--- src/rtl/pwm_capture.sv ---
// rtl/pwm_capture.sv - PWM period/high-time capture with stuck-line detect; optional glitch filter under PWM_CAPTURE_GLITCH_FILTER_EN
module pwm_capture #(
  parameter int MAXT = 4096,
  parameter int FILT = 3,
  localparam int W = $clog2(MAXT)
) (
  input  logic         clk,
  input  logic         rst_n,
  input  logic         pwm_in,
  output logic [W-1:0] ton,
  output logic [W-1:0] period,
  output logic         valid,
  output logic         stuck,
  output logic         level
);

  if (MAXT < 4 || FILT < 1) begin : g_bad_param
    $error("pwm_capture: MAXT must be >= 4 and FILT >= 1");
  end

  localparam logic [W-1:0] CNT_MAX  = W'(MAXT - 1);
  localparam logic [W-1:0] CNT_WARN = W'(MAXT - 2);
  localparam logic [W-1:0] CNT_ONE  = W'(1);

  typedef enum logic [1:0] {
    IDLE = 2'd0,
    HIGH = 2'd1,
    LOW  = 2'd2
  } state_t;

  logic sync0, sync1, cur, prev;
  logic rise, fall;

  // Everything in the input path resets high so a line already high at release is not a rise
  always_ff @(posedge clk or negedge rst_n) begin
    if (!rst_n) begin
      sync0 <= 1'b1;
      sync1 <= 1'b1;
    end else begin
      sync0 <= pwm_in;
      sync1 <= sync0;
    end
  end

`ifdef PWM_CAPTURE_GLITCH_FILTER_EN
  localparam int CW = (FILT > 1) ? $clog2(FILT) : 1;

  logic          filt_q;
  logic [CW-1:0] fcnt;

  always_ff @(posedge clk or negedge rst_n) begin
    if (!rst_n) begin
      filt_q <= 1'b1;
      fcnt   <= '0;
    end else if (sync1 == filt_q) begin
      fcnt <= '0;
    end else if (fcnt == CW'(FILT - 1)) begin
      filt_q <= sync1;
      fcnt   <= '0;
    end else begin
      fcnt <= fcnt + 1'b1;
    end
  end

  assign cur = filt_q;
`else
  assign cur = sync1;
`endif

  always_ff @(posedge clk or negedge rst_n) begin
    if (!rst_n) prev <= 1'b1;
    else        prev <= cur;
  end

  assign rise  = cur & ~prev;
  assign fall  = ~cur & prev;
  assign level = cur;

  state_t         state, state_nxt;
  logic [W-1:0]   hcnt, hcnt_nxt, pcnt, pcnt_nxt;
  logic [W-1:0]   ton_q, ton_nxt, period_q, period_nxt;
  logic           valid_q, valid_nxt, stuck_q, stuck_nxt;

  always_ff @(posedge clk or negedge rst_n) begin
    if (!rst_n) begin
      state    <= IDLE;
      hcnt     <= '0;
      pcnt     <= '0;
      ton_q    <= '0;
      period_q <= '0;
      valid_q  <= 1'b0;
      stuck_q  <= 1'b0;
    end else begin
      state    <= state_nxt;
      hcnt     <= hcnt_nxt;
      pcnt     <= pcnt_nxt;
      ton_q    <= ton_nxt;
      period_q <= period_nxt;
      valid_q  <= valid_nxt;
      stuck_q  <= stuck_nxt;
    end
  end

  always_comb begin
    state_nxt  = state;
    hcnt_nxt   = hcnt;
    pcnt_nxt   = pcnt;
    ton_nxt    = ton_q;
    period_nxt = period_q;
    valid_nxt  = 1'b0;
    stuck_nxt  = stuck_q;

    case (state)
      IDLE: begin
        hcnt_nxt = '0;
        if (rise) begin
          state_nxt = HIGH;
          hcnt_nxt  = CNT_ONE;
          pcnt_nxt  = CNT_ONE;
          stuck_nxt = 1'b0;
        end else begin
          // pcnt doubles as the no-rise watchdog while idle
          if (pcnt != CNT_MAX) pcnt_nxt = pcnt + 1'b1;
          if (pcnt == CNT_WARN) stuck_nxt = 1'b1;
        end
      end

      HIGH: begin
        if (rise) begin
          // A fall went missing; close the period as if it fell this cycle
          ton_nxt    = hcnt;
          period_nxt = pcnt;
          valid_nxt  = 1'b1;
          hcnt_nxt   = CNT_ONE;
          pcnt_nxt   = CNT_ONE;
        end else if (pcnt == CNT_MAX) begin
          state_nxt = IDLE;
          stuck_nxt = 1'b1;
          hcnt_nxt  = '0;
          pcnt_nxt  = '0;
        end else if (fall) begin
          state_nxt = LOW;
          pcnt_nxt  = pcnt + 1'b1;
        end else begin
          hcnt_nxt = hcnt + 1'b1;
          pcnt_nxt = pcnt + 1'b1;
        end
      end

      LOW: begin
        if (rise) begin
          state_nxt  = HIGH;
          ton_nxt    = hcnt;
          period_nxt = pcnt;
          valid_nxt  = 1'b1;
          hcnt_nxt   = CNT_ONE;
          pcnt_nxt   = CNT_ONE;
        end else if (pcnt == CNT_MAX) begin
          state_nxt = IDLE;
          stuck_nxt = 1'b1;
          hcnt_nxt  = '0;
          pcnt_nxt  = '0;
        end else begin
          pcnt_nxt = pcnt + 1'b1;
        end
      end

      default: begin
        state_nxt = IDLE;
        hcnt_nxt  = '0;
        pcnt_nxt  = '0;
      end
    endcase
  end

  assign ton    = ton_q;
  assign period = period_q;
  assign valid  = valid_q;
  assign stuck  = stuck_q;

endmodule

--- config.mk ---
export PLATFORM = asap7
export DESIGN_NAME = pwm_capture
export DESIGN_NICKNAME = d
export VERILOG_FILES = /design/src/rtl/pwm_capture.sv
export SDC_FILE = /design/constraint.sdc
export NUM_CORES = 1
export LEC_CHECK = 0
export BUFFER_PORTS_ARGS = -buffer_cell BUFx3_ASAP7_75t_R
export CELL_PAD_IN_SITES_DETAIL_PLACEMENT = 0
export CELL_PAD_IN_SITES_GLOBAL_PLACEMENT = 1
export CORE_AREA = 2 2 11.4 11.6
export CORNER = TC
export DETAILED_ROUTE_END_ITERATION = 7
export DIE_AREA = 0 0 13.4 13.6
export GPL_TIMING_DRIVEN = 1
export PLACE_DENSITY_LB_ADDON = 0.1
export SLEW_MARGIN = 20
export SYNTH_ARGS = -nofsm -noshare
export SYNTH_HDL_FRONTEND = slang
export SYNTH_SLANG_ARGS = --single-unit
--- constraint.sdc ---
# times in ps, capacitances in fF
create_clock -name clk -period 990 [get_ports clk]
set_clock_uncertainty 20 [all_clocks]
set_input_delay 198 -clock clk [delete_from_list [all_inputs] [get_ports clk]]
set_output_delay 198 -clock clk [all_outputs]
set_load 1 [all_outputs]
---- Word-level counts from Yosys, hierarchy flattened ----
Cells that the tools add are included.
storage, ports and cells
  flip-flop bits (word level) ............. 55
  bits of input ports ..................... 3
operators by class
  reductions and logical operators ........ 7
  add/sub/neg operators ................... 2
  mux-type cells .......................... 26
  equal/unequal tests ..................... 14
  bitwise logic cells ..................... 4
operators with widths
  cell                                                                      number
  12-bit 2-to-1 mux                                                         9
  12-bit one-hot mux with 3 select lines                                    1
  12-bit by 1-bit adder with 12-bit output (second input constant)          2
  12-bit equality test (second input constant)                              2
  12-bit one-hot mux with 2 select lines                                    1
  2-bit 2-to-1 mux                                                          6
  12-bit inequality test (second input constant)                            1
  3-bit inequality test (second input constant)                             4
  4-bit AND reduction                                                       2
  1-bit 2-to-1 mux                                                          7
  2-bit inequality test (second input constant)                             3
  2-bit one-hot mux with 3 select lines                                     1
  4-bit inequality test (second input constant)                             1
  2-bit AND reduction                                                       2
  1-bit bitwise AND                                                         2
  2-bit by 1-bit equality test with 1-bit output (second input constant)    1
  2-bit equality test (second input constant)                               1
  2-bit zero test                                                           1
  2-bit by 1-bit inequality test with 1-bit output (second input constant)  1
  1-bit NOT                                                                 2
  1-bit one-hot mux with 2 select lines                                     1
  2-bit nonzero test                                                        1
  2-bit OR reduction                                                        1

---- Depth between registers and ports, before layout ----
Gate-level depths: netlist of run 1.
  word-level depth ........................ 6
  gate-level depth with buffers ........... 7

---- Worst setup path after synthesis of run 1 ----
OpenSTA, ideal clock, no wires.
  kind .................................... register to output
  from .................................... reg sync1 (netlist: level)
  to ...................................... out level
  path buffers ............................ 0
  arrival time ............................ 118.3 ps
  stages on the path, launching flop included .. 2
  setup slack ............................. 653.7 ps
  data required time ...................... 772.0 ps
  cell sequence ........................... DFFASRHQNx1 -> INVx1
RTL lines
  element                   line  text
  start: declaration        31    logic sync0, sync1, cur, prev;
  start signal: assignment  41    sync1 <= sync0;
  end: declaration          14    output logic level
No word-level cell between the ends.

---- Final worst setup path of run 1 ----
  from .................................... reg sync1 (netlist: level)
  to ...................................... out level
No word-level cell between the ends.

==> results of run 1 <==
==> worst register-to-register path, stage by stage (launching register included) <==
cell         delay, ps
DFFASRHQNx1         88
OR4x2               64
OR3x2               51
OA211x2             79
OAI21x1             31
AND3x2              30
==> flip-flops by register name, indices dropped and copies added (netlist names), 2 cells and up <==
| register | cells |
|---|---|
| period | 12 |
| pcnt | 12 |
| hcnt | 12 |
| state | 2 |
| ton | 12 |
==> where the power goes <==
part	internal, W	leakage, nW	switching (W)
combinational	0.0000595	21.3	0.0000504
clock	0.00000619	0.520	0.0000201
sequential	0.0000835	8.99	0.0000140
total	0.000149	30.8	0.0000846
==> synthesized netlist by cell type <==
library cell	n
AND2x2	9
AND3x1	9
AND3x2	2
AND4x1	1
AND4x2	1
AO211x2	1
AO21x1	12
AO221x2	1
AO22x2	1
AO31x2	1
AOI211x1	1
AOI21x1	2
BUFx2	7
BUFx3	1
BUFx4f	1
BUFx6f	1
DFFASRHQNx1	55
INVx1	38
MAJx2	1
NAND2x1	22
NOR2x1	1
NOR3x1	3
OA211x2	12
OA21x2	25
OAI21x1	16
OAI22x1	1
OR2x2	13
OR3x1	8
OR3x2	1
OR4x1	2
OR4x2	3
OR5x1	4
TIEHIx1	1
XNOR2x2	3
XOR2x2	3
==> cell type report <==
cell class,instances,area [um2],area share (%)
Clock buffer,5,0.365,0.779
Clock inverter,2,0.160,0.343
Inverter,38,1.66,3.55
Multi-Input combinational cell,159,16.7,35.8
Sequential cell,55,20.8,44.6
Tap cell,68,1.98,4.24
Tie cell,55,2.41,5.14
Timing Repair Buffer,30,2.62,5.61
==> through the flow <==
stage | instances | worst slack (ps) | power [W]
4_1_cts | 412 | 538 | 0.000237
3_3_place_gp | 405 | 614 | 0.000211
2_1_floorplan | 317 | 654 | 0.000183
6_report | 412 | 538 | 0.000234
5_1_grt | 412 | 529 | 0.000246
3_5_place_dp | 405 | 612 | 0.000212
==> routing by layer <==
layer  part of all wire (%)  vias to the layer above  global-route usage [%]
M3                       43                      110                    8.09
M1                        -                      987                       -
M2                       47                     1435                    12.4
M6                        0                        0                       0
M4                      7.5                       16                    1.54
M7                        0                        -                       0
M5                      1.9                        0                    1.08
==> final timing paths <==
path / from / endpoint / slack (ps) / cells past startpoint
worst max register to register: pcnt[0] / hcnt[2] / 609 / 5
min in group asynchronous: rst_n / hcnt[11] / 140 / 1
worst max-delay path: level / level / 538 / 2
max in group asynchronous: rst_n / prev / 740 / 1
worst min register to register: sync0 / level / 26 / 1
worst min-delay path: sync0 / level / 26 / 1
==> kinds of logic (layout without fill, tap and decap cells) <==
kind of cell	count (synthesis)	count (layout)	share of synthesized area, %
XOR/XNOR	6	6	2.40
AO/OA/AOI/OAI	73	73	20.4
other	1	55	0.109
adder cells (fa/ha/maj)	1	1	0.327
buffers and inverters	48	75	6.28
flip-flops	55	55	51.9
AND/OR/NAND/NOR	79	79	18.6
==> flow_summary.ini, run 1 <==
[yosys]
synth_seq_cells = 55
synth_top_area_share_pct = 51.9
yosys-top-cells-area = DFFASRHQNx1 52%, OA21x2 6.4%, NAND2x1 4.8%
synth_area_leader_cell = DFFASRHQNx1
ys_seq_area_share_pct = 51.9
avgSynthCellArea_um2 = 0.153
yosys.cell_types.count = 35
syn-instance-count = 263
synth_warnings = 1
syn-cell-area_um2 = 40.2

[sta]
final-setup-viol-count = 0
hold_ws_ps = 26.3
hold_violations = 0
finalSetupTns_ps = 0
relSlewSlack_pct = 46.2
rsz0062_at_grt = no
final.min_clock_period_ps = 452
max_freq_ghz = 2.21
slew_viol_final = 0
tightest_slew_ps = 172
post-route-period-util_pct = 45.7

[routing]
wl_m3_um = 296
drt-m2-wl_um = 322
dr_total_vias = 2548
drt-vias-per-instance = 6.18
ant_nets = 0
drtIter0Drc = 71
drc_errors = 0
routedWlPerCell_um = 1.66
drtPass1Iterations = 3
detail_route.wirelength_um = 683
wl_m4_um = 51

[clock_tree]
cts_htree_levels = 2
cts_max_path_buffers = 2
cts_root_buf = BUFx2
cts_buffers = 5
postCtsSetupRepairBufs = 0
cts_hold_buf = 0
clkSinkCount = 55
cts_tree = built
clkSlewWorstSetupHoldPaths_ps = 47
cts_resized = 0
clk_latency_ps = 59

[worst_setup_path]
path_class = flop to primary output
critPathSlowestCell = DFFASRHQNx1
worstPathArrival_ps = 234
cp.required_ps = 772
cp_max_fo = 11
crit_path_end_kind = primary output
path_buf_inv = 2
path_cells = INVx1, BUFx3
timing.critical_path.max_delay_family = buffers and inverters
crit_path_start_kind = flop
max_stage_delay_ps = 84

[placement]
placed_cell_area_um2 = 46.3
place_congestion = 0.542
place_hpwl_um = 489
numPortBuffers = 29

[power_and_ir_drop]
irDropWorstVdd_v = 0.00120
p_leak_nw = 30.8
powerDensity_mw_per_mm2 = 5000

[floorplanning]
dieArea_um2 = 182
ioPinCount = 30
row_count = 34
initial_core_util_pct = 46.8
die_h_um = 13.6
dieWidth_um = 13.4
coreArea_um2 = 85.8

[final_layout]
synthToLayoutAreaGrowth_pct = 16.5
nFillCells = 470
final_nets = 347
design_area_um2 = 46.8
drive_gt1_share_pct = 33.1
postLayoutCoreUtil_pct = 54.6
antennaDiodeCount = 0
final_cell_mix = 55 x DFFASRHQNx1, 55 x TIEHIx1, 38 x INVx1

[global_routing]
grt_pass1_wl_um = 1130
grt_max_degree = 56
grt_pass1_vias = 2210
grt-ovfl-total = 0
grt_usage_pct = 4.72

[min_path]
holdCritPathClass = flop to flop

[flow_run]
cap_violations = 0

[run_status]
status = finished clean
(Power assumes the default switching activity.)
==> inputs of run 2 (changes only) <==
--- a/config.mk
+++ b/config.mk
@@ -8,10 +8,10 @@
 export BUFFER_PORTS_ARGS = -buffer_cell BUFx3_ASAP7_75t_R
 export CELL_PAD_IN_SITES_DETAIL_PLACEMENT = 0
 export CELL_PAD_IN_SITES_GLOBAL_PLACEMENT = 1
-export CORE_AREA = 2 2 11.4 11.6
+export CORE_AREA = 2 2 11.7 11.9
 export CORNER = TC
 export DETAILED_ROUTE_END_ITERATION = 7
-export DIE_AREA = 0 0 13.4 13.6
+export DIE_AREA = 0 0 13.7 13.9
 export GPL_TIMING_DRIVEN = 1
 export PLACE_DENSITY_LB_ADDON = 0.1
 export SLEW_MARGIN = 20
==> constraint.sdc (replaced) <==
# times in ps, capacitances in fF
create_clock -name clk -period 370 [get_ports clk]
set_clock_uncertainty 20 [all_clocks]
set_input_delay 74 -clock clk [delete_from_list [all_inputs] [get_ports clk]]
set_output_delay 74 -clock clk [all_outputs]
set_load 1 [all_outputs]
==> flow_summary.ini, run 2 (synthesis results as in run 1) <==
[sta]
finalSetupTns_ps = 0
hold_violations = 0
relSlewSlack_pct = 60.6
rsz0062_at_grt = no
final.min_clock_period_ps = 363
slew_viol_final = 0
post-route-period-util_pct = 98.1
tightest_slew_ps = 126
final-setup-viol-count = 0
max_freq_ghz = 2.75

[routing]
routedWlPerCell_um = 1.56
drc_errors = 0
drtIter0Drc = 98
drtPass1Iterations = 4
dr_total_vias = 2585
ant_nets = 0
detail_route.wirelength_um = 681
drt-vias-per-instance = 5.93

[final_layout]
final_nets = 366
drive_gt1_share_pct = 36.8
synthToLayoutAreaGrowth_pct = 21.5
final_cell_mix = 55 x DFFASRHQNx1, 55 x TIEHIx1, 46 x BUFx3
antennaDiodeCount = 0

[placement]
place_congestion = 0.570
numPortBuffers = 29
place_hpwl_um = 522

[clock_tree]
cts_htree_levels = 2
clkSlewWorstSetupHoldPaths_ps = 50
clk_latency_ps = 59
cts_buffers = 5
cts_tree = built
cts_root_buf = BUFx2
cts_max_path_buffers = 2
postCtsSetupRepairBufs = 0
clkSinkCount = 55

[worst_setup_path]
cp.required_ps = 392
cp_max_fo = 22
crit_path_end_kind = flop
path_class = flop to flop
crit_path_start_kind = flop
worstPathArrival_ps = 386

[floorplanning]
row_count = 36
coreArea_um2 = 93.4
dieWidth_um = 13.7
initial_core_util_pct = 43.0
die_h_um = 13.9
dieArea_um2 = 190
ioPinCount = 30

[power_and_ir_drop]
total_power_w = 0.000655
p_leak_nw = 34.1
irDropWorstVdd_v = 0.00376
powerDensity_mw_per_mm2 = 13400

[min_path]
holdCritPathClass = primary input to async pin

[global_routing]
grt_pass1_wl_um = 1100
grt_pass1_vias = 2160
grt_max_degree = 44
grt-ovfl-total = 0
grt_usage_pct = 4.37

[run_status]
status = finished clean

[flow_run]
cap_violations = 0
-- run 2: cell types whose count changed in the layout (fill, tap and decap cells not counted), sizes merged --
cell / previous run / this run
BUF: 35 / 56
INV: 40 / 39
-- run 2: repair_timing --
| action | 4_1_cts | 5_1_grt |
|---|---|---|
| hold endpoints to repair | 1 | 1 |
| setup endpoints to repair | 0 | 0 |
| gates resized for setup | 0 | 0 |
| hold buffers | 1 | 1 |
-- run 2: worst max-delay path: stages (launching register included) --
cell and delay, ps:
DFFASRHQNx1 77, OR4x2 59, OR3x2 50, OA211x2 78, OAI21x1 25, AND3x2 30
-- run 2: final timing paths --
path / startpoint / to / cells after the start / slack, ps
setup / recovery: pcnt[10] / hcnt[11] / 5 / 7
hold / removal: rst_n / period[4] / 1 / 3
setup reg to reg: pcnt[10] / hcnt[11] / 5 / 7
hold reg to reg: sync0 / level / 1 / 24
max in group asynchronous: rst_n / hcnt[1] / 2 / 235
min in group clk: pwm_in / sync0 / 3 / 20
-- run 2: area by class of cell --
type | instances | area, um2
clock inverter | 1 | 0.0875
tap | 72 | 2.10
tie | 55 | 2.41
sequential | 55 | 20.8
clock buffer | 7 | 0.642
timing repair buffer | 49 | 4.32
multi-input combinational | 159 | 16.7
fill | 501 | 44.6
inverter | 38 | 1.66
-- run 2: stage by stage --
stage	std cells	cell area, um2	util [%]	setup slack, ps	hold WS, ps
after CTS	435	48.7	52.2	8.28	0.464
after global placement	426	47.9	51.3	23.6	27.3
after floorplan	317	42.5	-	34.2	26.6
after detailed placement	426	47.9	51.3	17.5	27.4
final	436	48.8	52.2	6.87	2.98
after global routing	436	48.8	52.2	1.44	1.38
-- run 2: where the power goes --
group | switching [W] | internal [W]
sequential | 0.0000239 | 0.000223
combinational | 0.000152 | 0.000173
clock | 0.0000540 | 0.0000292
total | 0.000229 | 0.000425
-- run 2: layer usage --
layer  global-route usage [%]  wire length (um)  vias to the layer above
M7                          0                 0                        -
M6                          0                 0                        0
M3                       7.61               296                       96
M5                       1.01                10                        0
M4                       1.32                47                       16
M1                          -                 -                     1026
M2                       11.5               326                     1447
==> inputs of run 3 (changes only) <==
--- a/config.mk
+++ b/config.mk
@@ -8,10 +8,10 @@
 export BUFFER_PORTS_ARGS = -buffer_cell BUFx3_ASAP7_75t_R
 export CELL_PAD_IN_SITES_DETAIL_PLACEMENT = 0
 export CELL_PAD_IN_SITES_GLOBAL_PLACEMENT = 1
-export CORE_AREA = 2 2 11.7 11.9
+export CORE_AREA = 2 2 11.4 11.6
 export CORNER = TC
 export DETAILED_ROUTE_END_ITERATION = 7
-export DIE_AREA = 0 0 13.7 13.9
+export DIE_AREA = 0 0 13.4 13.6
 export GPL_TIMING_DRIVEN = 1
 export PLACE_DENSITY_LB_ADDON = 0.1
 export SLEW_MARGIN = 20
==> constraint.sdc (replaced) <==
# times in ps, capacitances in fF
create_clock -name clk -period 398 [get_ports clk]
set_clock_uncertainty 20 [all_clocks]
set_input_delay 79.6 -clock clk [delete_from_list [all_inputs] [get_ports clk]]
set_output_delay 79.6 -clock clk [all_outputs]
set_load 1 [all_outputs]
==> flow_summary.ini, run 3 (synthesis results as in run 1) <==
[run_status]
status = finished clean

[worst_setup_path]
path_buf_inv = 0
crit_path_end_kind = flop
critPathSlowestCell = DFFASRHQNx1
crit_path_start_kind = flop
cp.required_ps = 419
worstPathArrival_ps = 399
path_class = flop to flop
timing.critical_path.max_delay_family = simple AND/OR/NAND/NOR gates
max_stage_delay_ps = 86
path_cells = OR4x2, OR3x2, OA211x2, OAI21x1, AND3x2
cp_max_fo = 22

[routing]
routed.top_layer = M5
dr_total_vias = 2640
ant_nets = 0
wl_m4_um = 52
drt-vias-per-instance = 6.24
detail_route.wirelength_um = 699
drtPass1Iterations = 2
drtIter0Drc = 47
drt-m2-wl_um = 330
routedWlPerCell_um = 1.65
wl_m3_um = 302
drc_errors = 0

[sta]
tightest_slew_ps = 195
slew_viol_final = 0
setup_ws_ps = 20.0
final.min_clock_period_ps = 378
final-setup-viol-count = 0
rsz0062_at_grt = no
relSlewSlack_pct = 39.2
max_freq_ghz = 2.65
hold_violations = 0
post-route-period-util_pct = 95.0
finalSetupTns_ps = 0

[clock_tree]
cts_htree_levels = 2
clk_latency_ps = 59
cts_tree = built
clkSlewWorstSetupHoldPaths_ps = 49
cts_buffers = 5
cts_root_buf = BUFx2
clkSinkCount = 55
postCtsSetupRepairBufs = 0
cts_max_path_buffers = 2

[floorplanning]
dieWidth_um = 13.4
ioPinCount = 30
row_count = 34
initial_core_util_pct = 46.8
dieArea_um2 = 182
coreArea_um2 = 85.8
die_h_um = 13.6

[global_routing]
grt_max_degree = 56
grt-ovfl-total = 0
grt_pass1_wl_um = 1150
grt_pass1_vias = 2314
grt_usage_pct = 4.79

[power_and_ir_drop]
powerDensity_mw_per_mm2 = 12600
total_power_w = 0.000604
p_clk_share_pct = 12.8
intPower_w = 0.000391
irDropWorstVdd_v = 0.00377
comb_power_share_pct = 48.3
switching_power_w = 0.000213
switching_share_pct = 35.3
seq_power_share_pct = 38.9
p_leak_nw = 32.6

[placement]
numPortBuffers = 29
pre_cts_ws_ps = 37.3
place_hpwl_um = 515
place_congestion = 0.551

[min_path]
holdCritPathClass = primary input to flop

[final_layout]
final_cell_mix = 55 x DFFASRHQNx1, 55 x TIEHIx1, 38 x INVx1, 38 x BUFx3, 25 x OA21x2
drive_gt1_share_pct = 35.2
antennaDiodeCount = 0
synthToLayoutAreaGrowth_pct = 19.3
final_nets = 357

[flow_run]
cap_violations = 0
## run 3: through the flow
step | area [um2] | instances | utilization (%) | hold slack, ps
finish | 47.9 | 423 | 55.9 | 9.49
global route | 47.9 | 423 | 55.9 | 2.59
CTS | 47.9 | 423 | 55.9 | 6.52
detailed placement | 47.1 | 414 | 54.9 | 28.4
global placement | 47.1 | 414 | 54.9 | 27.5
floorplan | 42.5 | 317 | - | 26.6
## run 3: power groups by stage
stage	logic [W]	registers, W	clock network, W
final	0.000292	0.000235	0.0000773
after global routing	0.000311	0.000238	0.0000837
after CTS	0.000296	0.000235	0.0000791
after detailed placement	0.000296	0.000241	0
after global placement	0.000296	0.000240	0
after floorplan	0.000219	0.000235	0
## run 3: cell type report
type / instances / area (um2)
fill: 481 / 37.8
sequential: 55 / 20.8
multi-input combinational: 159 / 16.7
timing repair buffer: 40 / 3.54
tie: 55 / 2.41
tap: 68 / 1.98
inverter: 38 / 1.66
clock buffer: 7 / 0.642
clock inverter: 1 / 0.0875
## run 3: final timing paths
check / startpoint / end / slack [ps] / cells after the start
max: pcnt[3] / hcnt[11] / 20 / 5
max in group asynchronous: rst_n / sync0 / 271 / 1
min in group asynchronous: rst_n / ton[3] / 14 / 1
min reg2reg: sync0 / level / 25 / 1
min: pwm_in / sync0 / 9 / 2
max reg2reg: pcnt[3] / hcnt[11] / 20 / 5
## run 3: worst reg2reg max path, delay by kind of cell (launching register included)
kind | cells | stage delay (ps)
AO/OA/AOI/OAI | 2 | 112
flip-flops | 1 | 86
AND/OR/NAND/NOR | 3 | 143
## run 3: per-layer routing
layer / vias up / track usage, %
M1: 1008 / -
M2: 1490 / 12.6
M3: 124 / 8.36
M4: 18 / 1.46
M5: 0 / 1.06
M6: 0 / 0
M7: - / 0
## run 3: what timing repair did
action                                 4_1_cts  5_1_grt
endpoints found under the hold margin        1        0
hold buffers                                 1        0
gates resized for setup                      0        0
